This design was run with modified .lib files in place of the original ASAP7 PDK's. Gate delays, capacitances and power were changed (see the excerpt below), so these are not the results of the original ASAP7. The PDK's .lef, .gds and wire RC files are unchanged.

$ cat src/rtl/bombsquad_pkg.sv
// Shared types and constants for the sequence puzzle controller.
// State enum, symbol codes, LFSR seed and display command.
package bombsquad_pkg;

  typedef enum logic [2:0] {
    S_IDLE,
    S_GEN,
    S_SHOW,
    S_ENTRY,
    S_CHECK,
    S_PASS,
    S_FAIL
  } state_t;

  localparam logic [3:0]  SYM0      = 4'b1110;
  localparam logic [3:0]  SYM1      = 4'b1101;
  localparam logic [3:0]  SYM2      = 4'b1011;
  localparam logic [3:0]  SYM3      = 4'b0111;
  localparam logic [15:0] LFSR_SEED = 16'hACE1;
  localparam logic [7:0]  DISP_SHOW = 8'h10;

  // Fibonacci taps 16,14,13,11 shifting toward the MSB.
  function automatic logic [15:0] lfsr_step(input logic [15:0] l);
    return {l[14:0], l[15] ^ l[13] ^ l[12] ^ l[10]};
  endfunction

  function automatic logic [3:0] sym_of(input logic [1:0] c);
    logic [3:0] s;
    s = SYM0;
    unique case (c)
      2'd0: s = SYM0;
      2'd1: s = SYM1;
      2'd2: s = SYM2;
      2'd3: s = SYM3;
    endcase
    return s;
  endfunction

  function automatic logic [15:0] gen_seq(input logic [15:0] l);
    logic [15:0] s;
    s = '0;
    for (int k = 0; k < 4; k++) begin
      s[4*k +: 4] = sym_of(l[2*k +: 2]);
    end
    return s;
  endfunction

endpackage

$ cat src/rtl/sequence_puzzle_ctrl_btn_edge.sv
// btn_edge: two-flop synchroniser plus registered rising-edge pulse.
// The pulse appears three clocks after the raw input edge.
module btn_edge (
  input  logic clk,
  input  logic reset,
  input  logic btn,
  output logic pulse
);

  logic s1;
  logic s2;
  logic s3;

  always_ff @(posedge clk or negedge reset) begin
    if (!reset) begin
      s1    <= 1'b0;
      s2    <= 1'b0;
      s3    <= 1'b0;
      pulse <= 1'b0;
    end else begin
      s1    <= btn;
      s2    <= s1;
      s3    <= s2;
      pulse <= s2 & ~s3;
    end
  end

endmodule

$ cat src/rtl/sequence_puzzle_ctrl.sv
// Memory-sequence puzzle: show a random 4-symbol target, collect entries, score.
// Optional ENTRY_TIMEOUT_EN adds an idle-entry timeout that costs a strike.
module sequence_puzzle_ctrl
  import bombsquad_pkg::*;
#(
  parameter int CLK_HZ      = 50_000_000,
  parameter int SHOW_SEC    = 2,
  parameter int MAX_STRIKES = 3
`ifdef ENTRY_TIMEOUT_EN
  ,
  parameter int ENTRY_TIMEOUT_SEC = 10
`endif
) (
  input  logic        clk,
  input  logic        reset,
  input  logic        start,
  input  logic        btn_move,
  input  logic        btn_next,
  input  logic [3:0]  sel_code,
  output logic [15:0] sequence_out,
  output logic [7:0]  display_cmd,
  output logic        one_sec,
  output logic        move_pulse,
  output logic        next_pulse,
  output logic        solved,
  output logic        failed,
  output logic        strike,
  output logic [1:0]  strikes,
  output logic        busy
);

  localparam int DW = (CLK_HZ > 1) ? $clog2(CLK_HZ) : 1;
  localparam int SW = $clog2(SHOW_SEC + 1);

  logic [DW-1:0] div;
  logic [15:0]   lfsr;
  logic          mv_raw;
  logic          nx_raw;
  state_t        state;
  logic [SW-1:0] show_cnt;
  logic [1:0]    idx;
  logic [15:0]   entry_q;
  logic [1:0]    strikes_inc;
  logic          hit_max;
  logic          do_strike;

  btn_edge u_move (
    .clk   (clk),
    .reset (reset),
    .btn   (btn_move),
    .pulse (mv_raw)
  );

  btn_edge u_next (
    .clk   (clk),
    .reset (reset),
    .btn   (btn_next),
    .pulse (nx_raw)
  );

  // next wins a same-cycle tie with move
  assign next_pulse = nx_raw;
  assign move_pulse = mv_raw & ~nx_raw;

  always_ff @(posedge clk or negedge reset) begin
    if (!reset) begin
      div     <= '0;
      one_sec <= 1'b0;
      lfsr    <= LFSR_SEED;
    end else begin
      lfsr <= lfsr_step(lfsr);
      if (div == DW'(CLK_HZ - 1)) begin
        div     <= '0;
        one_sec <= 1'b1;
      end else begin
        div     <= div + 1'b1;
        one_sec <= 1'b0;
      end
    end
  end

`ifdef ENTRY_TIMEOUT_EN
  localparam int TW = $clog2(ENTRY_TIMEOUT_SEC + 1);
  logic [TW-1:0] tmo_cnt;
  logic          tmo_hit;

  assign tmo_hit = (state == S_ENTRY) && !next_pulse && one_sec
                && (tmo_cnt == TW'(ENTRY_TIMEOUT_SEC - 1));

  always_ff @(posedge clk or negedge reset) begin
    if (!reset) begin
      tmo_cnt <= '0;
    end else if (state != S_ENTRY || next_pulse) begin
      tmo_cnt <= '0;
    end else if (one_sec) begin
      tmo_cnt <= tmo_cnt + 1'b1;
    end
  end
`else
  logic tmo_hit;
  assign tmo_hit = 1'b0;
`endif

  assign strikes_inc = strikes + 2'd1;
  assign hit_max     = (strikes_inc == 2'(MAX_STRIKES));

  always_comb begin
    do_strike = tmo_hit;
    if (state == S_CHECK && entry_q != sequence_out) begin
      do_strike = 1'b1;
    end
  end

  always_ff @(posedge clk or negedge reset) begin
    if (!reset) begin
      state        <= S_IDLE;
      sequence_out <= '0;
      display_cmd  <= '0;
      solved       <= 1'b0;
      failed       <= 1'b0;
      strike       <= 1'b0;
      strikes      <= '0;
      busy         <= 1'b0;
      show_cnt     <= '0;
      idx          <= '0;
      entry_q      <= '0;
    end else begin
      display_cmd <= '0;
      strike      <= 1'b0;
      unique case (state)
        S_IDLE: begin
          if (start) begin
            state <= S_GEN;
            busy  <= 1'b1;
          end
        end
        S_GEN: begin
          sequence_out <= gen_seq(lfsr);
          strikes      <= '0;
          idx          <= '0;
          show_cnt     <= '0;
          display_cmd  <= DISP_SHOW;
          state        <= S_SHOW;
        end
        S_SHOW: begin
          if (one_sec) begin
            if (show_cnt == SW'(SHOW_SEC - 1)) begin
              state <= S_ENTRY;
              idx   <= '0;
            end else begin
              show_cnt <= show_cnt + 1'b1;
            end
          end
        end
        S_ENTRY: begin
          if (next_pulse) begin
            entry_q[4*idx +: 4] <= sel_code;
            idx                 <= idx + 2'd1;
            if (idx == 2'd3) begin
              state <= S_CHECK;
            end
          end
        end
        S_CHECK: begin
          if (entry_q == sequence_out) begin
            state  <= S_PASS;
            solved <= 1'b1;
            busy   <= 1'b0;
          end
        end
        S_PASS: state <= S_PASS;
        S_FAIL: state <= S_FAIL;
        default: state <= S_IDLE;
      endcase

      if (do_strike) begin
        strike  <= 1'b1;
        strikes <= (strikes == 2'(MAX_STRIKES)) ? strikes : strikes_inc;
        if (hit_max) begin
          state  <= S_FAIL;
          failed <= 1'b1;
          busy   <= 1'b0;
        end else begin
          state       <= S_SHOW;
          display_cmd <= DISP_SHOW;
          show_cnt    <= '0;
          idx         <= '0;
        end
      end
    end
  end

endmodule

$ cat config.mk
export PLATFORM = asap7
export DESIGN_NAME = sequence_puzzle_ctrl
export DESIGN_NICKNAME = d
export VERILOG_FILES = /design/src/rtl/bombsquad_pkg.sv /design/src/rtl/sequence_puzzle_ctrl_btn_edge.sv /design/src/rtl/sequence_puzzle_ctrl.sv
export SDC_FILE = /design/constraint.sdc
export NUM_CORES = 1
export LEC_CHECK = 0
export ABC_AREA = 0
export BUFFER_PORTS_ARGS = -buffer_cell BUFx2_ASAP7_75t_R
export CORE_UTILIZATION = 25
export CORNER = TC
export CTS_BUF_LIST = BUFx8_ASAP7_75t_R
export CTS_CLUSTER_DIAMETER = 20
export DETAILED_ROUTE_END_ITERATION = 6
export GPL_TIMING_DRIVEN = 0
export SYNTH_ARGS = -nofsm -noshare
export SYNTH_HDL_FRONTEND = slang
export SYNTH_SLANG_ARGS = --single-unit
export TC_NLDM_LIB_FILES = /design/modified/asap7sc7p5t_AO_RVT_TT_nldm_211120.lib /design/modified/asap7sc7p5t_INVBUF_RVT_TT_nldm_220122.lib /design/modified/asap7sc7p5t_OA_RVT_TT_nldm_211120.lib /design/modified/asap7sc7p5t_SIMPLE_RVT_TT_nldm_211120.lib /design/modified/asap7sc7p5t_SEQ_RVT_TT_nldm_220123.lib
$ cat constraint.sdc
# times in ps, capacitances in fF
create_clock -name clk -period 405 [get_ports clk]
set_clock_uncertainty 10 [all_clocks]
set_input_delay 60.75 -clock clk [delete_from_list [all_inputs] [get_ports clk]]
set_output_delay 60.75 -clock clk [all_outputs]
set_load 5 [all_outputs]
$ cat asap7_excerpts/config.mk
# Some lines of asap7/config.mk
# A value set with ?= is a default, which the design's own settings replace.
export DONT_USE_CELLS          = *x1p*_ASAP7* *xp*_ASAP7*
export DONT_USE_CELLS          += SDF* ICG*
export IO_PLACER_H             ?= M4
export IO_PLACER_V             ?= M5
export PLACE_DENSITY ?= 0.60
export MIN_ROUTING_LAYER       ?= M2
export MIN_CLK_ROUTING_LAYER   ?= M4
export MAX_ROUTING_LAYER       ?= M7
$ cat asap7_excerpts/tech.lef
# Some lines of asap7/lef/asap7_tech_1x_201209.lef
LAYER M2
  TYPE ROUTING ;
  DIRECTION HORIZONTAL ;
  WIDTH 0.018 ;
  PITCH 0.045 0.036 ;
END M2
LAYER M3
  TYPE ROUTING ;
  DIRECTION VERTICAL ;
  PITCH 0.036 ;
  WIDTH 0.018 ;
END M3
LAYER M4
  TYPE ROUTING ;
  DIRECTION HORIZONTAL ;
  PITCH 0.048 ;
  WIDTH 0.024 ;
END M4
LAYER M5
  TYPE ROUTING ;
  DIRECTION VERTICAL ;
  PITCH 0.048 ;
  WIDTH 0.024 ;
END M5
LAYER M6
  TYPE ROUTING ;
  DIRECTION HORIZONTAL ;
  PITCH 0.064 ;
  WIDTH 0.032 ;
END M6
LAYER M7
  TYPE ROUTING ;
  DIRECTION VERTICAL ;
  PITCH 0.064 ;
  WIDTH 0.032 ;
  TYPE ROUTING ;
  DIRECTION VERTICAL ;
END M7
# Some lines of asap7/lef/asap7sc7p5t_28_R_1x_220121a.lef
SITE asap7sc7p5t
  CLASS CORE ;
  SIZE 0.054 BY 0.270 ;
END asap7sc7p5t
$ cat asap7_excerpts/setRC.tcl
# Some lines of asap7/setRC.tcl
# kohm/um and fF/um, for estimates until the routed wires are extracted.
set_layer_rc -layer M2 -resistance 4.62311E-02 -capacitance 1.84542E-01
set_layer_rc -layer M3 -resistance 3.63251E-02 -capacitance 1.53955E-01
set_layer_rc -layer M4 -resistance 2.03083E-02 -capacitance 1.89434E-01
set_layer_rc -layer M5 -resistance 1.93005E-02 -capacitance 1.71593E-01
set_layer_rc -layer M6 -resistance 1.18619E-02 -capacitance 1.76146E-01
set_layer_rc -layer M7 -resistance 1.25311E-02 -capacitance 1.47030E-01
set_wire_rc -signal -resistance 3.23151E-02 -capacitance 1.73323E-01
set_wire_rc -clock -resistance 5.13971E-02 -capacitance 1.44549E-01
$ cat asap7_excerpts/modified/cells.lib
/* modified .lib (not the original values) */
/* Excerpt of the modified library that the flow read. It holds, for a selection of cell families,
   the type with the most instances after synthesis of run 1. It also covers part of the worst setup
   path after layout of run 1. Delay tables are given for some arcs of that path, cut to the rows
   and columns near its slews and loads. Where several tables fit an arc's edges, the slowest sets
   its delay; tables that set no delay on this path are left out. Further tables are examples, with
   their first few index points only. All files have the units and conditions of the first. Other
   cells, attributes and tables are omitted. */
/* /design/modified/asap7sc7p5t_AO_RVT_TT_nldm_211120.lib (modified) */
library (asap7sc7p5t_AO_RVT_TT_nldm_211120) {
  delay_model : table_lookup;
  capacitive_load_unit (1,ff);
  leakage_power_unit : "1pW";
  time_unit : "1ps";
  voltage_unit : "1V";
  input_threshold_pct_fall : 50;
  input_threshold_pct_rise : 50;
  nom_voltage : 0.7;
  output_threshold_pct_fall : 50;
  output_threshold_pct_rise : 50;
  slew_lower_threshold_pct_fall : 10;
  slew_lower_threshold_pct_rise : 10;
  slew_upper_threshold_pct_fall : 90;
  slew_upper_threshold_pct_rise : 90;
  lu_table_template (delay_template_7x7_x1) {
    variable_1 : input_net_transition;
    variable_2 : total_output_net_capacitance;
  }
  cell (AO21x1_ASAP7_75t_R) {
    area : 0.08748;
    leakage_power () {
      value : 200.199;
    }
    pin (Y) {
      direction : output;
      function : "(A1 * A2) + (B)";
      max_capacitance : 46.08;
      timing () {
        related_pin : "A1";
        timing_sense : positive_unate;
        timing_type : combinational;
        cell_rise (delay_template_7x7_x1) {
          index_1 ("5, 10, 20");
          index_2 ("0.72, 1.44, 2.88");
          values ( \
            "11.9482, 14.2934, 18.5547", \
            "12.7422, 15.0862, 19.3436", \
            "14.2005, 16.547, 20.8131" \
          );
        }
      }
    }
    pin (A1) {
      direction : input;
      capacitance : 0.578266;
      rise_capacitance : 0.578266;
      fall_capacitance : 0.569378;
    }
    pin (A2) {
      direction : input;
      capacitance : 0.592821;
      rise_capacitance : 0.592821;
      fall_capacitance : 0.592394;
    }
    pin (B) {
      direction : input;
      capacitance : 0.593566;
      rise_capacitance : 0.58709;
      fall_capacitance : 0.593566;
    }
  }
}
/* /design/modified/asap7sc7p5t_INVBUF_RVT_TT_nldm_220122.lib (modified) */
library (asap7sc7p5t_INVBUF_RVT_TT_nldm_211120) {
  lu_table_template (delay_template_7x7_x1) {
    variable_1 : input_net_transition;
    variable_2 : total_output_net_capacitance;
  }
  cell (BUFx2_ASAP7_75t_R) {
    area : 0.0729;
    leakage_power () {
      value : 111.869;
    }
    pin (Y) {
      direction : output;
      function : "A";
      max_capacitance : 92.16;
    }
    pin (A) {
      direction : input;
      capacitance : 0.528936;
      rise_capacitance : 0.528936;
      fall_capacitance : 0.528888;
    }
  }
  cell (BUFx6f_ASAP7_75t_R) {
    area : 0.1458;
    pin (Y) {
      direction : output;
      function : "A";
      max_capacitance : 184.32;
      timing () {
        related_pin : "A";
        timing_sense : positive_unate;
        timing_type : combinational;
        cell_fall (delay_template_7x7_x1) {
          index_1 ("5, 10, 20");
          index_2 ("5.76, 11.52");
          values ( \
            "15.5697, 18.8031", \
            "17.1451, 20.3851", \
            "20.1919, 23.4322" \
          );
        }
      }
    }
    pin (A) {
      direction : input;
      capacitance : 1.19084;
      rise_capacitance : 1.18967;
      fall_capacitance : 1.19084;
    }
  }
  cell (INVx1_ASAP7_75t_R) {
    area : 0.04374;
    leakage_power () {
      value : 63.4369;
    }
    pin (Y) {
      direction : output;
      function : "!A";
      max_capacitance : 46.08;
      timing () {
        related_pin : "A";
        timing_sense : negative_unate;
        timing_type : combinational;
        cell_rise (delay_template_7x7_x1) {
          index_1 ("5, 10, 20");
          index_2 ("0.72, 1.44, 2.88");
          values ( \
            "6.56179, 9.34919, 14.7967", \
            "8.26439, 11.0351, 16.4473", \
            "11.0135, 14.5052, 20.1064" \
          );
        }
      }
    }
    pin (A) {
      direction : input;
      capacitance : 0.669522;
      rise_capacitance : 0.669522;
      fall_capacitance : 0.669219;
    }
  }
}
/* /design/modified/asap7sc7p5t_OA_RVT_TT_nldm_211120.lib (modified) */
library (asap7sc7p5t_OA_RVT_TT_nldm_211120) {
  lu_table_template (delay_template_7x7_x1) {
    variable_1 : input_net_transition;
    variable_2 : total_output_net_capacitance;
  }
  power_lut_template (power_template_7x7_x1) {
    variable_1 : input_transition_time;
    variable_2 : total_output_net_capacitance;
  }
  cell (OA211x2_ASAP7_75t_R) {
    area : 0.11664;
    pin (Y) {
      direction : output;
      function : "(A1 * B * C) + (A2 * B * C)";
      max_capacitance : 92.16;
      timing () {
        related_pin : "B";
        timing_sense : positive_unate;
        timing_type : combinational;
        when : "(A1 * !A2 * C)";
        cell_rise (delay_template_7x7_x1) {
          index_1 ("10, 20, 40");
          index_2 ("1.44, 2.88");
          values ( \
            "29.8492, 34.2397", \
            "32.3845, 36.7729", \
            "37.3917, 41.6992" \
          );
        }
      }
    }
    pin (A1) {
      direction : input;
      capacitance : 0.546663;
      rise_capacitance : 0.541098;
      fall_capacitance : 0.546663;
    }
    pin (A2) {
      direction : input;
      capacitance : 0.578937;
      rise_capacitance : 0.578649;
      fall_capacitance : 0.578937;
    }
    pin (B) {
      direction : input;
      capacitance : 0.441069;
      rise_capacitance : 0.441069;
      fall_capacitance : 0.434055;
    }
    pin (C) {
      direction : input;
      capacitance : 0.452988;
      rise_capacitance : 0.452988;
      fall_capacitance : 0.443359;
    }
  }
  cell (OA21x2_ASAP7_75t_R) {
    area : 0.10206;
    leakage_power () {
      value : 296.963;
    }
    pin (Y) {
      direction : output;
      function : "(A1 * B) + (A2 * B)";
      max_capacitance : 92.16;
      internal_power () {
        related_pin : "B";
        when : "(!A1 * A2)";
        rise_power (power_template_7x7_x1) {
          index_1 ("5, 10");
          index_2 ("1.44, 2.88");
          values ( \
            "0.199093, 0.208714", \
            "0.194849, 0.20418" \
          );
        }
      }
    }
    pin (A1) {
      direction : input;
      capacitance : 0.621246;
      rise_capacitance : 0.612802;
      fall_capacitance : 0.621246;
    }
    pin (A2) {
      direction : input;
      capacitance : 0.655078;
      rise_capacitance : 0.653995;
      fall_capacitance : 0.655078;
    }
    pin (B) {
      direction : input;
      capacitance : 0.641372;
      rise_capacitance : 0.641372;
      fall_capacitance : 0.632924;
    }
  }
  cell (OAI21x1_ASAP7_75t_R) {
    area : 0.11664;
    pin (Y) {
      direction : output;
      function : "(!A1 * !A2) + (!B)";
      max_capacitance : 46.08;
      timing () {
        related_pin : "A1";
        timing_sense : negative_unate;
        timing_type : combinational;
        cell_rise (delay_template_7x7_x1) {
          index_1 ("5, 10, 20");
          index_2 ("0.72, 1.44");
          values ( \
            "10.9515, 13.9723", \
            "12.5595, 15.6106", \
            "15.8949, 19.1044" \
          );
        }
      }
    }
    pin (A1) {
      direction : input;
      capacitance : 1.24589;
      rise_capacitance : 1.24589;
      fall_capacitance : 1.2287;
    }
    pin (A2) {
      direction : input;
      capacitance : 1.0668;
      rise_capacitance : 1.0668;
      fall_capacitance : 1.06671;
    }
    pin (B) {
      direction : input;
      capacitance : 1.40077;
      rise_capacitance : 1.39838;
      fall_capacitance : 1.40077;
    }
  }
}
/* /design/modified/asap7sc7p5t_SIMPLE_RVT_TT_nldm_211120.lib (modified) */
library (asap7sc7p5t_SIMPLE_RVT_TT_nldm_211120) {
  lu_table_template (delay_template_7x7_x1) {
    variable_1 : input_net_transition;
    variable_2 : total_output_net_capacitance;
  }
  power_lut_template (power_template_7x7_x1) {
    variable_1 : input_transition_time;
    variable_2 : total_output_net_capacitance;
  }
  cell (AND3x1_ASAP7_75t_R) {
    area : 0.08748;
    leakage_power () {
      value : 157.186;
    }
    pin (Y) {
      direction : output;
      function : "(A * B * C)";
      max_capacitance : 46.08;
      timing () {
        related_pin : "A";
        timing_sense : positive_unate;
        timing_type : combinational;
        cell_rise (delay_template_7x7_x1) {
          index_1 ("5, 10, 20");
          index_2 ("0.72, 1.44");
          values ( \
            "17.9606, 21.0622", \
            "19.0232, 22.1635", \
            "21.3734, 24.4235" \
          );
        }
      }
    }
    pin (A) {
      direction : input;
      capacitance : 0.725399;
      rise_capacitance : 0.724595;
      fall_capacitance : 0.725399;
    }
    pin (B) {
      direction : input;
      capacitance : 0.680208;
      rise_capacitance : 0.680208;
      fall_capacitance : 0.665554;
    }
    pin (C) {
      direction : input;
      capacitance : 0.679317;
      rise_capacitance : 0.679317;
      fall_capacitance : 0.663311;
    }
  }
  cell (NAND2x1_ASAP7_75t_R) {
    area : 0.08748;
    leakage_power () {
      value : 130.467;
    }
    pin (Y) {
      direction : output;
      function : "(!A) + (!B)";
      max_capacitance : 46.08;
      timing () {
        related_pin : "A";
        timing_sense : negative_unate;
        timing_type : combinational;
        cell_rise (delay_template_7x7_x1) {
          index_1 ("5, 10");
          index_2 ("0.72, 1.44");
          values ( \
            "7.1602, 9.2055", \
            "8.34382, 10.4563" \
          );
        }
      }
    }
    pin (A) {
      direction : input;
      capacitance : 1.22783;
      rise_capacitance : 1.22783;
      fall_capacitance : 1.18292;
    }
    pin (B) {
      direction : input;
      capacitance : 1.22801;
      rise_capacitance : 1.22617;
      fall_capacitance : 1.22801;
    }
  }
  cell (NOR2x1_ASAP7_75t_R) {
    area : 0.08748;
    leakage_power () {
      value : 89.4485;
    }
    pin (Y) {
      direction : output;
      function : "(!A * !B)";
      max_capacitance : 46.08;
      timing () {
        related_pin : "A";
        timing_sense : negative_unate;
        timing_type : combinational;
        cell_rise (delay_template_7x7_x1) {
          index_1 ("5, 10");
          index_2 ("0.72, 1.44");
          values ( \
            "7.12204, 9.27502", \
            "8.27587, 10.4459" \
          );
        }
      }
    }
    pin (A) {
      direction : input;
      capacitance : 0.901224;
      rise_capacitance : 0.867369;
      fall_capacitance : 0.901224;
    }
    pin (B) {
      direction : input;
      capacitance : 0.915462;
      rise_capacitance : 0.915462;
      fall_capacitance : 0.913239;
    }
  }
  cell (OR3x1_ASAP7_75t_R) {
    area : 0.08748;
    leakage_power () {
      value : 81.9928;
    }
    pin (Y) {
      direction : output;
      function : "(A) + (B) + (C)";
      max_capacitance : 46.08;
    }
    pin (A) {
      direction : input;
      capacitance : 0.763047;
      rise_capacitance : 0.763047;
      fall_capacitance : 0.760341;
    }
    pin (B) {
      direction : input;
      capacitance : 0.71345;
      rise_capacitance : 0.698848;
      fall_capacitance : 0.71345;
    }
    pin (C) {
      direction : input;
      capacitance : 0.713819;
      rise_capacitance : 0.697855;
      fall_capacitance : 0.713819;
    }
  }
  cell (OR4x1_ASAP7_75t_R) {
    area : 0.10206;
    pin (Y) {
      direction : output;
      function : "(A) + (B) + (C) + (D)";
      max_capacitance : 46.08;
      timing () {
        related_pin : "D";
        timing_sense : positive_unate;
        timing_type : combinational;
        cell_fall (delay_template_7x7_x1) {
          index_1 ("10, 20, 40");
          index_2 ("0.72, 1.44, 2.88");
          values ( \
            "27.8866, 30.8897, 35.7721", \
            "29.2663, 32.2848, 37.1667", \
            "31.7913, 34.801, 39.6582" \
          );
        }
      }
    }
    pin (A) {
      direction : input;
      capacitance : 0.769066;
      rise_capacitance : 0.769066;
      fall_capacitance : 0.764322;
    }
    pin (B) {
      direction : input;
      capacitance : 0.711893;
      rise_capacitance : 0.697985;
      fall_capacitance : 0.711893;
    }
    pin (C) {
      direction : input;
      capacitance : 0.706632;
      rise_capacitance : 0.692767;
      fall_capacitance : 0.706632;
    }
    pin (D) {
      direction : input;
      capacitance : 0.731729;
      rise_capacitance : 0.715682;
      fall_capacitance : 0.731729;
    }
  }
  cell (OR4x2_ASAP7_75t_R) {
    area : 0.11664;
    pin (Y) {
      direction : output;
      function : "(A) + (B) + (C) + (D)";
      max_capacitance : 92.16;
      timing () {
        related_pin : "B";
        timing_sense : positive_unate;
        timing_type : combinational;
        cell_fall (delay_template_7x7_x1) {
          index_1 ("10, 20, 40");
          index_2 ("5.76, 11.52");
          values ( \
            "41.6431, 50.5295", \
            "43.2452, 52.1317", \
            "46.7502, 55.6323" \
          );
        }
      }
    }
    pin (A) {
      direction : input;
      capacitance : 0.766585;
      rise_capacitance : 0.766585;
      fall_capacitance : 0.765276;
    }
    pin (B) {
      direction : input;
      capacitance : 0.711534;
      rise_capacitance : 0.696417;
      fall_capacitance : 0.711534;
    }
    pin (C) {
      direction : input;
      capacitance : 0.707338;
      rise_capacitance : 0.692659;
      fall_capacitance : 0.707338;
    }
    pin (D) {
      direction : input;
      capacitance : 0.729802;
      rise_capacitance : 0.713931;
      fall_capacitance : 0.729802;
    }
  }
  cell (OR5x1_ASAP7_75t_R) {
    area : 0.11664;
    pin (Y) {
      direction : output;
      function : "(A) + (B) + (C) + (D) + (E)";
      max_capacitance : 46.08;
      timing () {
        related_pin : "E";
        timing_sense : positive_unate;
        timing_type : combinational;
        cell_fall (delay_template_7x7_x1) {
          index_1 ("20, 40, 80");
          index_2 ("2.88, 5.76");
          values ( \
            "44.5634, 53.3393", \
            "46.9566, 55.7313", \
            "50.6807, 59.5363" \
          );
        }
      }
    }
    pin (A) {
      direction : input;
      capacitance : 0.666493;
      rise_capacitance : 0.666493;
      fall_capacitance : 0.664733;
    }
    pin (B) {
      direction : input;
      capacitance : 0.60587;
      rise_capacitance : 0.591021;
      fall_capacitance : 0.60587;
    }
    pin (C) {
      direction : input;
      capacitance : 0.603728;
      rise_capacitance : 0.588453;
      fall_capacitance : 0.603728;
    }
    pin (D) {
      direction : input;
      capacitance : 0.60454;
      rise_capacitance : 0.589583;
      fall_capacitance : 0.60454;
    }
    pin (E) {
      direction : input;
      capacitance : 0.652668;
      rise_capacitance : 0.636627;
      fall_capacitance : 0.652668;
    }
  }
  cell (TIEHIx1_ASAP7_75t_R) {
    area : 0.04374;
    leakage_power () {
      value : 0.771613;
    }
    pin (H) {
      direction : output;
      function : "1";
    }
  }
  cell (XOR2x2_ASAP7_75t_R) {
    area : 0.16038;
    leakage_power () {
      value : 253.653;
    }
    pin (Y) {
      direction : output;
      function : "(A * !B) + (!A * B)";
      max_capacitance : 92.16;
      timing () {
        related_pin : "A";
        timing_sense : positive_unate;
        timing_type : combinational;
        when : "!B";
        cell_rise (delay_template_7x7_x1) {
          index_1 ("5, 10");
          index_2 ("1.44, 2.88");
          values ( \
            "27.3248, 31.959", \
            "28.7558, 33.3868" \
          );
        }
      }
      internal_power () {
        related_pin : "B";
        when : "!A";
        rise_power (power_template_7x7_x1) {
          index_1 ("5, 10");
          index_2 ("1.44, 2.88, 5.76");
          values ( \
            "0.261438, 0.269614, 0.280066", \
            "0.257738, 0.266365, 0.276962" \
          );
        }
      }
    }
    pin (A) {
      direction : input;
      capacitance : 0.911629;
      rise_capacitance : 0.830756;
      fall_capacitance : 0.911629;
    }
    pin (B) {
      direction : input;
      capacitance : 0.962311;
      rise_capacitance : 0.962311;
      fall_capacitance : 0.954694;
    }
  }
}
/* /design/modified/asap7sc7p5t_SEQ_RVT_TT_nldm_220123.lib (modified) */
library (asap7sc7p5t_SEQ_RVT_TT_nldm_220123) {
  lu_table_template (delay_template_7x7) {
    variable_1 : input_net_transition;
    variable_2 : total_output_net_capacitance;
  }
  power_lut_template (passive_power_template_7x1) {
    variable_1 : input_transition_time;
  }
  cell (DFFASRHQNx1_ASAP7_75t_R) {
    area : 0.37908;
    leakage_power () {
      value : 305.868;
    }
    pin (QN) {
      direction : output;
      function : "IQN";
      max_capacitance : 46.08;
      timing () {
        related_pin : "CLK";
        timing_sense : non_unate;
        timing_type : rising_edge;
        cell_fall (delay_template_7x7) {
          index_1 ("5, 10, 20");
          index_2 ("2.88, 5.76");
          values ( \
            "60.4945, 72.5808", \
            "62.0509, 74.1371", \
            "65.0756, 77.1639" \
          );
        }
      }
    }
    pin (CLK) {
      direction : input;
      capacitance : 0.407351;
      rise_capacitance : 0.407351;
      fall_capacitance : 0.405764;
      internal_power () {
        when : "(!D * !RESETN * !SETN * !QN)";
        rise_power (passive_power_template_7x1) {
          index_1 ("5, 10");
          values ( \
            "0.477955, 0.472753" \
          );
        }
      }
    }
    pin (D) {
      direction : input;
      capacitance : 0.494278;
      rise_capacitance : 0.494278;
      fall_capacitance : 0.491704;
    }
    pin (RESETN) {
      direction : input;
      capacitance : 0.651015;
      rise_capacitance : 0.651015;
      fall_capacitance : 0.648845;
    }
    pin (SETN) {
      direction : input;
      capacitance : 0.949916;
      rise_capacitance : 0.947971;
      fall_capacitance : 0.949916;
    }
    ff (IQN,IQNN) {
      clear : "!SETN";
      clocked_on : "CLK";
      next_state : "!D";
      preset : "!RESETN";
    }
  }
}
Results with the modified .lib:
Word-level counts from Yosys, hierarchy flattened
Cells that the tools add are included.
Storage, ports and cells
  ROM bits: 0
  memories: 0
  bits in latches: 0
  RAM bits: 0
  register bits after elaboration: 104
  logic and storage cells: 122
Cells by class
  add/sub/neg operators: 5
  divide/modulo/power cells: 0
  equality and inequality tests: 32
  bitwise logic cells: 9
  order comparisons: 0
  multiply operators: 0
  reductions and logical operators: 12
  muxes and demuxes: 40
  shift operators: 2
Operators with widths (number)
  $pmux W4 S4: 4
  $neg A4 Y34: 1
  $shift A4 B34 Y16 const A: 1
  $shiftx A4 B34 Y16: 1
  $add A26 B1 Y26 const B: 1
  $eq A26 B26 Y1 const B: 1
  $mux W26: 1
  $mux W2: 12
  $mux W3: 8
  $eq A2 B2 Y1 const B: 11
  $pmux W3 S7: 1
  $bwmux W16: 1
  $eq A16 B16 Y1: 1
  $mux W8: 2
  $ne A16 B16 Y1: 1
  $ne A3 B3 Y1 const B: 4
  $eq A2 B1 Y1 const B: 5
  $eq A3 B3 Y1 const B: 3
  $logic_not A2 Y1: 4
  $reduce_and A2 Y1: 4
  $mux W1: 7
  $add A2 B1 Y2 const B: 3
  $eq A3 B2 Y1 const B: 2
  $ne A3 B2 Y1 const B: 2
  13 further kinds: 19

Logic depth before layout (Yosys ltp)
Gate-level depths: netlist of run 1.
  depth after elaboration: 6
  depth in mapped cells: 7
  mapped depth without buffers: 5

Cells and area by module
Synthesis of run 1 repeated with hierarchy kept, for this count alone.
Unflattened totals
  cells, all modules: 393
  area, all modules: 64.196 um^2
Modules (own cells, without submodules)
  sequence_puzzle_ctrl: cells an instance 375, area each 60.434 um^2, instances 1
  btn_edge: cells an instance 9, area each 1.881 um^2, instances 2

Worst setup path before layout of run 1
OpenSTA, ideal clock, no wires.
  path kind: reg-to-reg
  start: reg div[0]
  end: reg div[23]
  arrival: 247.7 ps
  library setup time: 17.9 ps
  cell stages (with the launch flop): 7
  clock period less this slack: 275.6 ps
  buffers on the path: 1
  path slack: 129.4 ps
  cell sequence: DFFASRHQNx1 OR5x1 OR4x2 OR4x1 BUFx6f OAI21x1 OA211x2
On the way
  word-level cells in the longest chain between the ends: 2
  elaborated cells on any way between the ends: 3
  those cells by class: 1 x add/sub; 1 x eq/ne; 1 x mux
Ends and longest elaborated chain
  start, declared: RTL line sequence_puzzle_ctrl.sv:35  | logic [DW-1:0] div;
  start signal, assigned: RTL line sequence_puzzle_ctrl.sv:76  | div <= div + 1'b1;
  $add A26 B1 Y26 / $eq A26 B26 Y1 (equally long branches): RTL line sequence_puzzle_ctrl.sv:76, sequence_puzzle_ctrl.sv:72
  $mux W26 *: RTL line sequence_puzzle_ctrl.sv:72  | if (div == DW'(CLK_HZ - 1)) begin
Every way passes the cells marked *; elsewhere a longest branch is shown, timed or not.
A chain may end at the register's enable or synchronous reset.

Worst setup path after layout of run 1
Ends and elaborated chain as after synthesis.

Cells and area after synthesis of run 1, for the excerpt's cell types
Cells by type
  DFFASRHQNx1: number 97, area of all instances 36.771 um^2
  INVx1: number 60, area of all instances 2.624 um^2
  OA21x2: number 34, area of all instances 3.470 um^2
  OR3x1: number 29, area of all instances 2.537 um^2
  XOR2x2: number 22, area of all instances 3.528 um^2
  NAND2x1: number 21, area of all instances 1.837 um^2
  BUFx2: number 17, area of all instances 1.239 um^2
  AND3x1: number 15, area of all instances 1.312 um^2
  OAI21x1: number 12, area of all instances 1.400 um^2
  NOR2x1: number 11, area of all instances 0.962 um^2
  OR4x1: number 9, area of all instances 0.919 um^2
  AO21x1: number 9, area of all instances 0.787 um^2
  OR5x1: number 6, area of all instances 0.700 um^2
  OA211x2: number 5, area of all instances 0.583 um^2
  BUFx6f: number 3, area of all instances 0.437 um^2
  OR4x2: number 1, area of all instances 0.117 um^2
  TIEHIx1: number 1, area of all instances 0.044 um^2
  types not in the excerpt (11): number 38, area of all instances 4.636 um^2
  total: number 390, area of all instances 63.904 um^2

Cell delays on the worst setup path of the routed design of run 1
Loads are pin plus wire capacitance. Wire resistance can move a delay away from a plain table lookup.
Launch
  path kind: reg-to-reg
  clock arrival at the launching flip-flop: 46.2 ps
Arcs
  DFFASRHQNx1: timing arc CLK->QN, transitions rise->fall, wire delay to the input 0.0 ps, slew at the input 14.2 ps, output load 4.58 fF, cell delay 70.1 ps, arrival at the output 116.2 ps
  OR5x1: timing arc E->Y, transitions fall->fall, wire delay to the input 0.8 ps, slew at the input 46.9 ps, output load 4.26 fF, cell delay 51.6 ps, arrival at the output 168.6 ps
  OR4x2: timing arc B->Y, transitions fall->fall, wire delay to the input 0.4 ps, slew at the input 31.8 ps, output load 7.29 fF, cell delay 46.9 ps, arrival at the output 216.0 ps
  OR4x1: timing arc D->Y, transitions fall->fall, wire delay to the input 1.8 ps, slew at the input 30.3 ps, output load 1.32 fF, cell delay 33.0 ps, arrival at the output 250.7 ps
  BUFx6f: timing arc A->Y, transitions fall->fall, wire delay to the input 0.2 ps, slew at the input 13.8 ps, output load 9.09 fF, cell delay 19.5 ps, arrival at the output 270.4 ps
  OAI21x1: timing arc A1->Y, transitions fall->rise, wire delay to the input 1.1 ps, slew at the input 14.5 ps, output load 0.53 fF, cell delay 13.3 ps, arrival at the output 284.7 ps
  OA211x2: timing arc B->Y, transitions rise->rise, wire delay to the input 0.0 ps, slew at the input 15.8 ps, output load 0.56 fF, cell delay 28.6 ps, arrival at the output 313.4 ps
At the end point
  arrival: 313.4 ps
  required time: 425.2 ps
  path slack: 111.8 ps

Results with the modified .lib:
==> metrics.yaml, run 1 <==
status: "finished clean"
arrival_ps: 313
cts_root_buffer: "BUFx8"
place_inst: 644
area_growth_pct: 20.3
viasPerCell: 5.86
worst_pin_slew_ps: 139
clk_pin_slew_ps: 15
setup_viol: 0
routedWlPerCell_um: 1.70
hold_violations: 0
stdcell_count: 660
startpoint_type: "flop"
cp-end-kind: "flop"
cts_hold_buf: 0
grt_usage_pct: 4.42
synth_compound_area_share_pct: 12.9
die_w_um: 18.0
htreeDepth: 3
crit_type: "reg -> reg"
path_max_fanout: 9
hold_class: "in -> reg"
synth_seq_cells: 97
vias: 3870
yosysWarnings: 1
yosys.area_share.simple_pct: 15.4
diodes: 0
total_power_uw: 556
cts_num_sinks: 97
yosys.area_share.adder_pct: 0
synth_comb_area_leader: "simple AND/OR/NAND/NOR gates"
worst_hold_slack_ps: 3.87
fmax_mhz: 3410
yosysUniqueCellTypes: 28
ant_nets: 0
syn-cell-area_um2: 63.9
grt_pass1_vias: 3577
ys_seq_area_share_pct: 57.5
cts_tree: "done"
power_leakage_nw: 67.7
grt_max_degree: 35
insertion_delay_ps: 47
max-vdd-ir-drop_v: 0.00261
grt_overflow: 0
pin_count: 42
cts_buffer_depth: 2
min_period_over_period_pct: 72.4
place_congestion: 0.517
drtIter0Drc: 97
fp-row-count: 58
power_density_nw_per_um2: 7230
grt_first_pass_wirelength_mm: 1.81
slew_violations: 0
fp.dieH_um: 18.0
wirelength_mm: 1.13
drive_above_1_share_pct: 28.3
die_area_um2: 324
drc: 0
hpwl_um: 825
final_nets: 548
r2r_setup_slack_ps: 112
cts_buffers: 9
maxSlewHeadroom_pct: 56.6
firstDrtPassIters: 3
tns_ps: 0
synth_cells: 390
rsz0062_at_grt: "no"
coreArea_um2: 249
period_needed_ps: 293
io_buffer_count: 34
cts_resized: 0
fill_cells: 1169
drv_cap: 0
avgSynthCellArea_um2: 0.164
cp_data_required_time_ps: 425
synth_xor_area_share_pct: 7.30
initial_core_util_pct: 25.6
postCtsSetupRepairBufs: 0
per-stage QoR:
stage	utilization (%)	setup slack (ps)	instance area (µm²)
floorplan	-	129	68.4
global placement	29.8	116	74.2
detailed placement	30.0	116	74.9
CTS	30.8	115	76.9
global route	30.8	106	76.9
finish	30.8	112	76.9
layout by cell type (no fill, tap or decap), drive strengths merged, types with 2 or more instances in the layout:
cell type / n
AND2: 10
AND3: 15
AO21: 9
AO22: 2
AOI21: 6
AOI22: 2
AOI221: 3
BUF: 65
DFFASRHQN: 97
INV: 67
NAND2: 21
NOR2: 11
OA21: 34
OA211: 5
OAI21: 12
OR2: 5
OR3: 29
OR4: 10
OR5: 6
TIEHI: 97
TIELO: 7
XNOR2: 7
XOR2: 22
critical path, cell delays in order, from the launching register on:
cell and delay, ps:
DFFASRHQNx1 70, OR5x1 52, OR4x2 47, OR4x1 33, BUFx6f 20, OAI21x1 13, OA211x2 29
final cells by class:
type / count / area [µm²] / area share (%)
inverters: 60 / 2.62 / 3.41
clock inverters: 7 / 0.423 / 0.550
tie cells: 104 / 4.55 / 5.92
well taps: 116 / 3.38 / 4.40
plain buffers: 20 / 1.68 / 2.18
clock buffers: 9 / 1.57 / 2.05
multi-input cells: 211 / 22.7 / 29.6
flip-flops and latches: 97 / 36.8 / 47.8
repair buffers: 36 / 3.12 / 4.06
routing by layer:
layer / track usage, % / up-vias / share of wire [%] / routed length, µm
M4: 1.44 / 33 / 5.4 / 61
M5: 1.29 / 0 / 2.7 / 30
M6: 0 / 0 / 0 / 0
M2: 10.2 / 2246 / 41 / 466
M7: 0 / - / 0 / 0
M1: - / 1458 / - / -
M3: 8.75 / 133 / 50 / 566
state kept, by name, summed over array words and instances (netlist names), 2 cells and up:
signal	count
div	26
entry_q	16
lfsr	16
sequence_out	16
state	3
idx	2
show_cnt	2
strikes	2
worst paths after layout:
path | start | end | depth (start not counted)
max | div[0] | div[23] | 6
min | btn_next | u_next.s1 | 1
max reg2reg | div[0] | div[23] | 6
min reg2reg | lfsr[11] | lfsr[12] | 1
max in group asynchronous | reset | lfsr[5] | 2
min in group asynchronous | reset | u_move.s1 | 1
report_power, final:
part           switching, mW  leakage (nW)  internal, mW
Clock                 0.0916          2.24         0.128
Sequential          0.000544          15.9         0.313
Combinational         0.0154          49.5       0.00698
kinds of logic (layout without fill, tap and decap cells):
kind of cell	Yosys count	after routing
xor gates and xnor gates	29	29
other	2	104
and+or+nand+nor	108	108
DFF	97	97
AOI/OAI and AO/OA	74	74
buffers and inverters	80	132
cell usage after synthesis (all sizes together):
library cell	number	area share, %
OR4	10	1.6
AND2	10	1.4
AND3	15	2.1
AO32	1	0.18
XOR2	22	5.5
OR3	29	4.0
INV	60	4.1
AOI221	3	0.96
OR5	6	1.1
AOI22	2	0.46
AO21	9	1.2
TIELO	1	0.068
NOR3	1	0.25
TIEHI	1	0.068
NOR2	11	1.5
XNOR2	7	1.8
DFFASRHQN	97	58
AOI21	6	1.1
OAI21	12	2.2
OA21	34	5.4
OR2	5	0.68
NAND2	21	2.9
AO22	2	0.41
OA211	5	0.91
BUF	20	2.6
Note: power is estimated with default switching activity, not from simulation.
==> run 2: changes to the inputs <==
--- a/config.mk
+++ b/config.mk
@@ -5,7 +5,7 @@
 export SDC_FILE = /design/constraint.sdc
 export NUM_CORES = 1
 export LEC_CHECK = 0
-export ABC_AREA = 0
+export ABC_AREA = 1
 export BUFFER_PORTS_ARGS = -buffer_cell BUFx2_ASAP7_75t_R
 export CORE_UTILIZATION = 25
 export CORNER = TC
==> constraint.sdc (replaced) <==
# times in ps, capacitances in fF
create_clock -name clk -period 280 [get_ports clk]
set_clock_uncertainty 10 [all_clocks]
set_input_delay 42 -clock clk [delete_from_list [all_inputs] [get_ports clk]]
set_output_delay 42 -clock clk [all_outputs]
set_load 5 [all_outputs]
Results with the modified .lib:
==> run 2 against run 1 <==
  * Critical path depth grew 1
  * Final cell count is 20% higher
  * Count of clock-buffer cells in the layout unchanged
  * Synthesized area up 15%
  * Routed wire length up 16%
  * Critical path type unchanged
  * Critical endpoint is now strikes[1]
  * Highest routed layer unchanged
==> metrics.yaml, run 2 <==
layout_common_cells: "97 x DFFASRHQNx1, 97 x TIEHIx1, 76 x NOR2x1, 74 x INVx1, 48 x BUFx2"
r2r-end: "strikes[1]"
hp-start: "sel_code[3]"
grt_max_degree: 55  # +57%
pin_count: 42  # unchanged
io_buffer_count: 34  # unchanged
startpoint_type: "flop"
fp.dieH_um: 19.2  # +6.6%
synth_seq_cells: 97  # unchanged
finalWorstSetupSlack_ps: 48.8  # -63.0 ps
ys_seq_area_share_pct: 49.9  # -7.7 points
coreArea_um2: 291  # +17%
min_period_over_period_pct: 82.6  # +10 points
stdcell_count: 791  # +20%
tns_ps: 0  # unchanged
insertion_delay_ps: 48  # about the same
status: "finished clean"
avgSynthCellArea_um2: 0.146  # -11%
fp-row-count: 63  # +8.6%
hold_violations: 0  # unchanged
hold_class: "in -> reg"
rsz0062_at_grt: "no"
max-vdd-ir-drop_v: 0.00364  # +39%
yosys-top-cells-count: "97 x DFFASRHQNx1, 76 x NOR2x1, 74 x INVx1"
yosysUniqueCellTypes: 36  # +29%
cts_hold_buf: 6  # +6
initial_core_util_pct: 25.3  # -0.30 points
reg2reg_depth: 7  # +1
worst_pin_slew_ps: 132  # -7.21 ps
hpwl_um: 969  # +17%
cts_buffer_depth: 2  # unchanged
reg2reg_from: "state[0]"
viasPerCell: 5.72  # -2.5%
grt_pass1_vias: 4152  # +16%
maxSlewHeadroom_pct: 58.8  # +2.3 points
yosysMostFrequentCell: "DFFASRHQNx1"
cts_tree: "done"
arrival_ps: 255  # -58 ps
place_congestion: 0.554  # +7.1%
placedInstanceArea_um2: 84.8  # +13%
largest_register_ffs: 26  # unchanged
path_max_fanout: 10  # +1
final_core_util_pct: 30.2  # -0.62 points
cp_data_required_time_ps: 304  # -121 ps
cts_resized: 0  # unchanged
cp-end-kind: "flop"
postCtsSetupRepairBufs: 0  # unchanged
power_leakage_nw: 81.0  # +20%
synth_top_cell_area_share_pct: 49.9  # -7.7 points
cts_num_sinks: 97  # unchanged
pre_cts_ws_ps: 50.3  # -65.2 ps
period_needed_ps: 231  # -62.0 ps
routedWlPerCell_um: 1.65  # -3.4%
syn-cell-area_um2: 73.7  # +15%
r2r_setup_slack_ps: 49  # -63 ps
cts_root_buffer: "BUFx8"
worst_hold_slack_ps: 1.96  # -1.90 ps
place_inst: 769  # +19%
drtIter0Drc: 80  # -18%
drv_cap: 0  # unchanged
crit_type: "reg -> reg"
fmax_mhz: 4330  # +27%
drc: 0  # unchanged
wirelength_mm: 1.30  # +16%
synth_cells: 506  # +30%
area_growth_pct: 19.3
die_w_um: 19.2  # +6.6%
clk_pin_slew_ps: 18  # +3 ps
synth_flop_cell: "DFFASRHQNx1"
power_density_nw_per_um2: 9230  # +28%
htreeDepth: 3  # unchanged
top_register: "div"
stdcell_area_um2: 87.9  # +14%
grt_first_pass_wirelength_mm: 2.12  # +17%
die_area_um2: 368  # +14%
startpoint: "state[0]"
ys_top_cells_by_area: "DFFASRHQNx1 50%, NOR2x1 9.0%, AO21x1 4.9%, INVx1 4.4%, NAND2x1 4.4%"
yosysTopAreaCell: "DFFASRHQNx1"
drive_above_1_share_pct: 24.1  # -4.2 points
setup_viol: 0  # unchanged
grt_usage_pct: 4.56  # +0.15 points
final_nets: 669  # +22%
grt_overflow: 0  # unchanged
ant_nets: 0  # unchanged
firstDrtPassIters: 4  # +1
async_reset_ff_share_pct: 100  # unchanged
total_power_uw: 811  # +46%
cts_buffers: 9  # unchanged
yosysWarnings: 1  # unchanged
endpoint: "strikes[1]"
slew_violations: 0  # unchanged
diodes: 0  # unchanged
vias: 4521  # +17%
[run 2: changes by cell type after synthesis, sizes merged, moves of 7 or more]
cell   delta
NOR2     +73
AND2     +13
XNOR2     -7
AO21     +32
INV      +22
OR3      -20
OA21     -17
OAI21     -8
NAND2    +20
AOI21    +10
[run 2: layout make-up]
cell class	count	area, µm²
inverter	82	3.88
buffer	15	1.41
sequential	97	36.8
timing repair buffer	41	3.37
clock buffer	9	1.57
tie	104	4.55
fill	1353	203
clock inverter	7	1.12
tap	126	3.67
multi-input combinational	310	31.6
[run 2: critical path, cell delays in order, from the launching register on]
cell,delay [ps]
DFFASRHQNx1,68
INVx1,22
NAND2x1,18
NOR2x1,13
BUFx4f,22
INVx4,18
BUFx4f,24
AO22x1,18
[run 2: how the worst min path moves through the flow]
stage | end | slack [ps] | cells after the start
6_report | entry_q[15] | 2 | 2
5_1_grt | entry_q[10] | 0.02 | 2
3_5_place_dp | lfsr[15] | 32 | 1
3_3_place_gp | u_move.s2 | 32 | 1
4_1_cts | entry_q[15] | 0.2 | 2
2_1_floorplan | lfsr[0] | 8 | 0
[run 2: kinds of logic after synthesis]
group                     count (synthesis)  share of synthesized area [%]
AOI/OAI and AO/OA                        89                           12.7
DFF                                      97                           49.9
buffers and inverters                    97                           7.18
xor gates and xnor gates                 17                           3.76
other                                     2                          0.119
and+or+nand+nor                         204                           26.4
[run 2: metal layers]
layer / GRT usage [%] / wire length (µm) / share of wire (%) / up-vias
M1: - / - / - / 1779
M2: 10.7 / 531 / 41 / 2527
M3: 8.84 / 639 / 49 / 181
M4: 1.75 / 102 / 7.8 / 34
M5: 1.13 / 29 / 2.2 / 0
M6: 0 / 0 / 0 / 0
M7: 0 / 0 / 0 / -
[run 2: where the power goes]
group / switching (mW) / leakage, nW / internal (mW)
combinational: 0.0228 / 63.1 / 0.0109
sequential: 0.000666 / 15.1 / 0.423
clock: 0.154 / 2.84 / 0.201
total: 0.177 / 81.0 / 0.634
==> run 3: changes to the inputs <==
--- a/config.mk
+++ b/config.mk
@@ -5,7 +5,7 @@
 export SDC_FILE = /design/constraint.sdc
 export NUM_CORES = 1
 export LEC_CHECK = 0
-export ABC_AREA = 1
+export ABC_AREA = 0
 export BUFFER_PORTS_ARGS = -buffer_cell BUFx2_ASAP7_75t_R
 export CORE_UTILIZATION = 25
 export CORNER = TC
==> constraint.sdc (replaced) <==
# times in ps, capacitances in fF
create_clock -name clk -period 217 [get_ports clk]
set_clock_uncertainty 10 [all_clocks]
set_input_delay 32.55 -clock clk [delete_from_list [all_inputs] [get_ports clk]]
set_output_delay 32.55 -clock clk [all_outputs]
set_load 5 [all_outputs]
Results with the modified .lib:
==> run 3 against run 2 <==
  * The run now ends with negative setup slack unresolved
  * Sequential share of layout area rose by 2.2 points
  * Cell area fell by 5.0%
  * Register-to-register slack got worse by 98 ps
  * Count of clock-buffer cells in the layout rose by 1
  * Utilization rose by 3.3 points
  * Critical path type unchanged
  * Critical path depth fell by 1
  * Combinational power rose by 32%
  * Sequential power rose by 38%
  * Highest routed layer unchanged
==> metrics.yaml, run 3 (synthesized netlist as in run 1, its figures left out) <==
status: "complete, but fails checks"
violations: "negative setup slack"
top_register: "div"
layout_common_cells: "97 x DFFASRHQNx1, 97 x TIEHIx1, 58 x INVx1, 51 x BUFx3, 47 x BUFx2"
final_nets: 609  # -9.0%
stdcell_area_um2: 83.6  # -5.0%
hold_class: "in -> reg"
initial_core_util_pct: 25.6  # +0.30 points
grt_pass1_vias: 3745  # -9.8%
holdPathStages: 3  # +1
arrival_ps: 286  # +31 ps
rsz0062_at_grt: "yes"
drive_above_1_share_pct: 37.0  # +13 points
cp-end-kind: "flop"
grt_max_degree: 40  # -27%
cts_root_buffer: "BUFx8"
hpwl_um: 816  # -16%
crit_type: "reg -> reg"
tns_ps: -981  # -981 ps
setup_viol: 47  # +47
pin_count: 42  # unchanged
grt_overflow: 0  # unchanged
drc: 0  # unchanged
viasPerCell: 5.68  # -0.60%
largest_register_ffs: 26  # unchanged
routedWlPerCell_um: 1.63  # -0.99%
startpoint_type: "flop"
slew_violations: 0  # unchanged
place_congestion: 0.518  # -6.5%
place_inst: 644  # -16%
worst_pin_slew_ps: 91.1  # -40.7 ps
path_max_fanout: 5  # -5
cts_tree: "done"
clk_pin_slew_ps: 16  # -2 ps
io_buffer_count: 34  # unchanged
wirelength_mm: 1.18  # -9.8%
cp_data_required_time_ps: 237  # -67 ps
coreArea_um2: 249  # -14%
drtIter0Drc: 79  # -1.3%
grt_first_pass_wirelength_mm: 1.87  # -12%
min_period_over_period_pct: 123  # +40 points
die_area_um2: 324  # -12%
cts_buffer_depth: 2  # unchanged
ant_nets: 0  # unchanged
cts_buffers: 9  # unchanged
grt_usage_pct: 4.55  # -0.011 points
drv_cap: 0  # unchanged
hold_violations: 0  # unchanged
fmax_mhz: 3750  # -13%
power_density_nw_per_um2: 12700  # +38%
die_w_um: 18.0  # -6.2%
area_growth_pct: 30.8
power_leakage_nw: 81.0  # about the same
max-vdd-ir-drop_v: 0.00503  # +38%
cts_num_sinks: 97  # unchanged
fp-row-count: 58  # -7.9%
reg2reg_depth: 6  # -1
maxSlewHeadroom_pct: 71.5  # +13 points
insertion_delay_ps: 47  # about the same
finalWorstSetupSlack_ps: -49.3  # -98.1 ps
htreeDepth: 3  # unchanged
stdcell_count: 721  # -8.8%
vias: 4096  # -9.4%
placedInstanceArea_um2: 75.2  # -11%
fp.dieH_um: 18.0  # -6.2%
firstDrtPassIters: 2  # -2
diodes: 0  # unchanged
period_needed_ps: 266  # +35.1 ps
==> run 3: cell count changes in the layout (fill, tap and decap cells not counted), moves of 8 or more <==
cell and delta:
BUFx3 +49, NAND2x1 -16, BUFx6f +13, NOR2x1 -65, INVx1 -16, OAI21x1 +8
NOR2x2 -8, OR3x1 +18, AND2x2 -12, OA21x2 +17, XOR2x2 +8, AO21x1 -32
AOI21x1 -10
==> run 3: area by class of cell <==
cell class | count | area [µm²]
flip-flops and latches | 97 | 36.8
tie cells | 104 | 4.55
repair buffers | 99 | 8.92
multi-input cells | 211 | 23.1
well taps | 116 | 3.38
fillers | 1188 | 166
plain buffers | 18 | 2.06
clock inverters | 6 | 0.379
inverters | 60 | 2.70
clock buffers | 10 | 1.75
==> run 3: final timing paths <==
kind	slack, ps	endpoint	from
hold / removal	4	u_move.s1	btn_move
setup / recovery	-49	state[0]	sequence_out[0]
max in group asynchronous	70	lfsr[5]	reset
min in group asynchronous	12	u_next.s2	reset
setup reg to reg	-49	state[0]	sequence_out[0]
hold reg to reg	29	lfsr[10]	lfsr[9]
==> run 3: per-layer routing <==
layer / global-route usage (%) / up-vias / wire length, µm
M1: - / 1578 / -
M2: 10.5 / 2345 / 480
M3: 9.21 / 142 / 603
M4: 1.50 / 31 / 66
M5: 1.07 / 0 / 24
M6: 0 / 0 / 0
M7: 0 / - / 0
==> run 3: through the flow <==
step / setup WS, ps / total power, mW / utilization, % / hold slack, ps
4_1_cts: -49.8 / 1.07 / 32.8 / 2.82
6_report: -49.3 / 1.06 / 33.5 / 3.88
3_5_place_dp: -69.4 / 0.641 / 30.1 / 26.6
2_1_floorplan: -56.1 / 0.619 / - / -1.45
5_1_grt: -54.1 / 1.09 / 33.5 / 0.692
3_3_place_gp: -70.3 / 0.636 / 29.9 / 26.6
==> run 3: report_power, final <==
part	internal [mW]	switching, mW
sequential	0.584	0.00105
clock	0.263	0.169
combinational	0.0156	0.0289
total	0.862	0.199
==> run 3: timing repair <==
action                                  in CTS  in global routing
pin swaps                                   31                 24
resized for setup                           26                  4
endpoints found under the setup margin      56                 61
cloned                                       1                  0
hold endpoints to repair                    21                  0
setup buffers                               34                 22
hold buffers                                 7                  0
==> run 3: worst max-delay path, stage by stage (launching register included) <==
cell and delay [ps]:
DFFASRHQNx1 60, XOR2x2 39, OR4x1 28, OR5x2 45, OA21x2 34, BUFx6f 19, OAI21x1 12
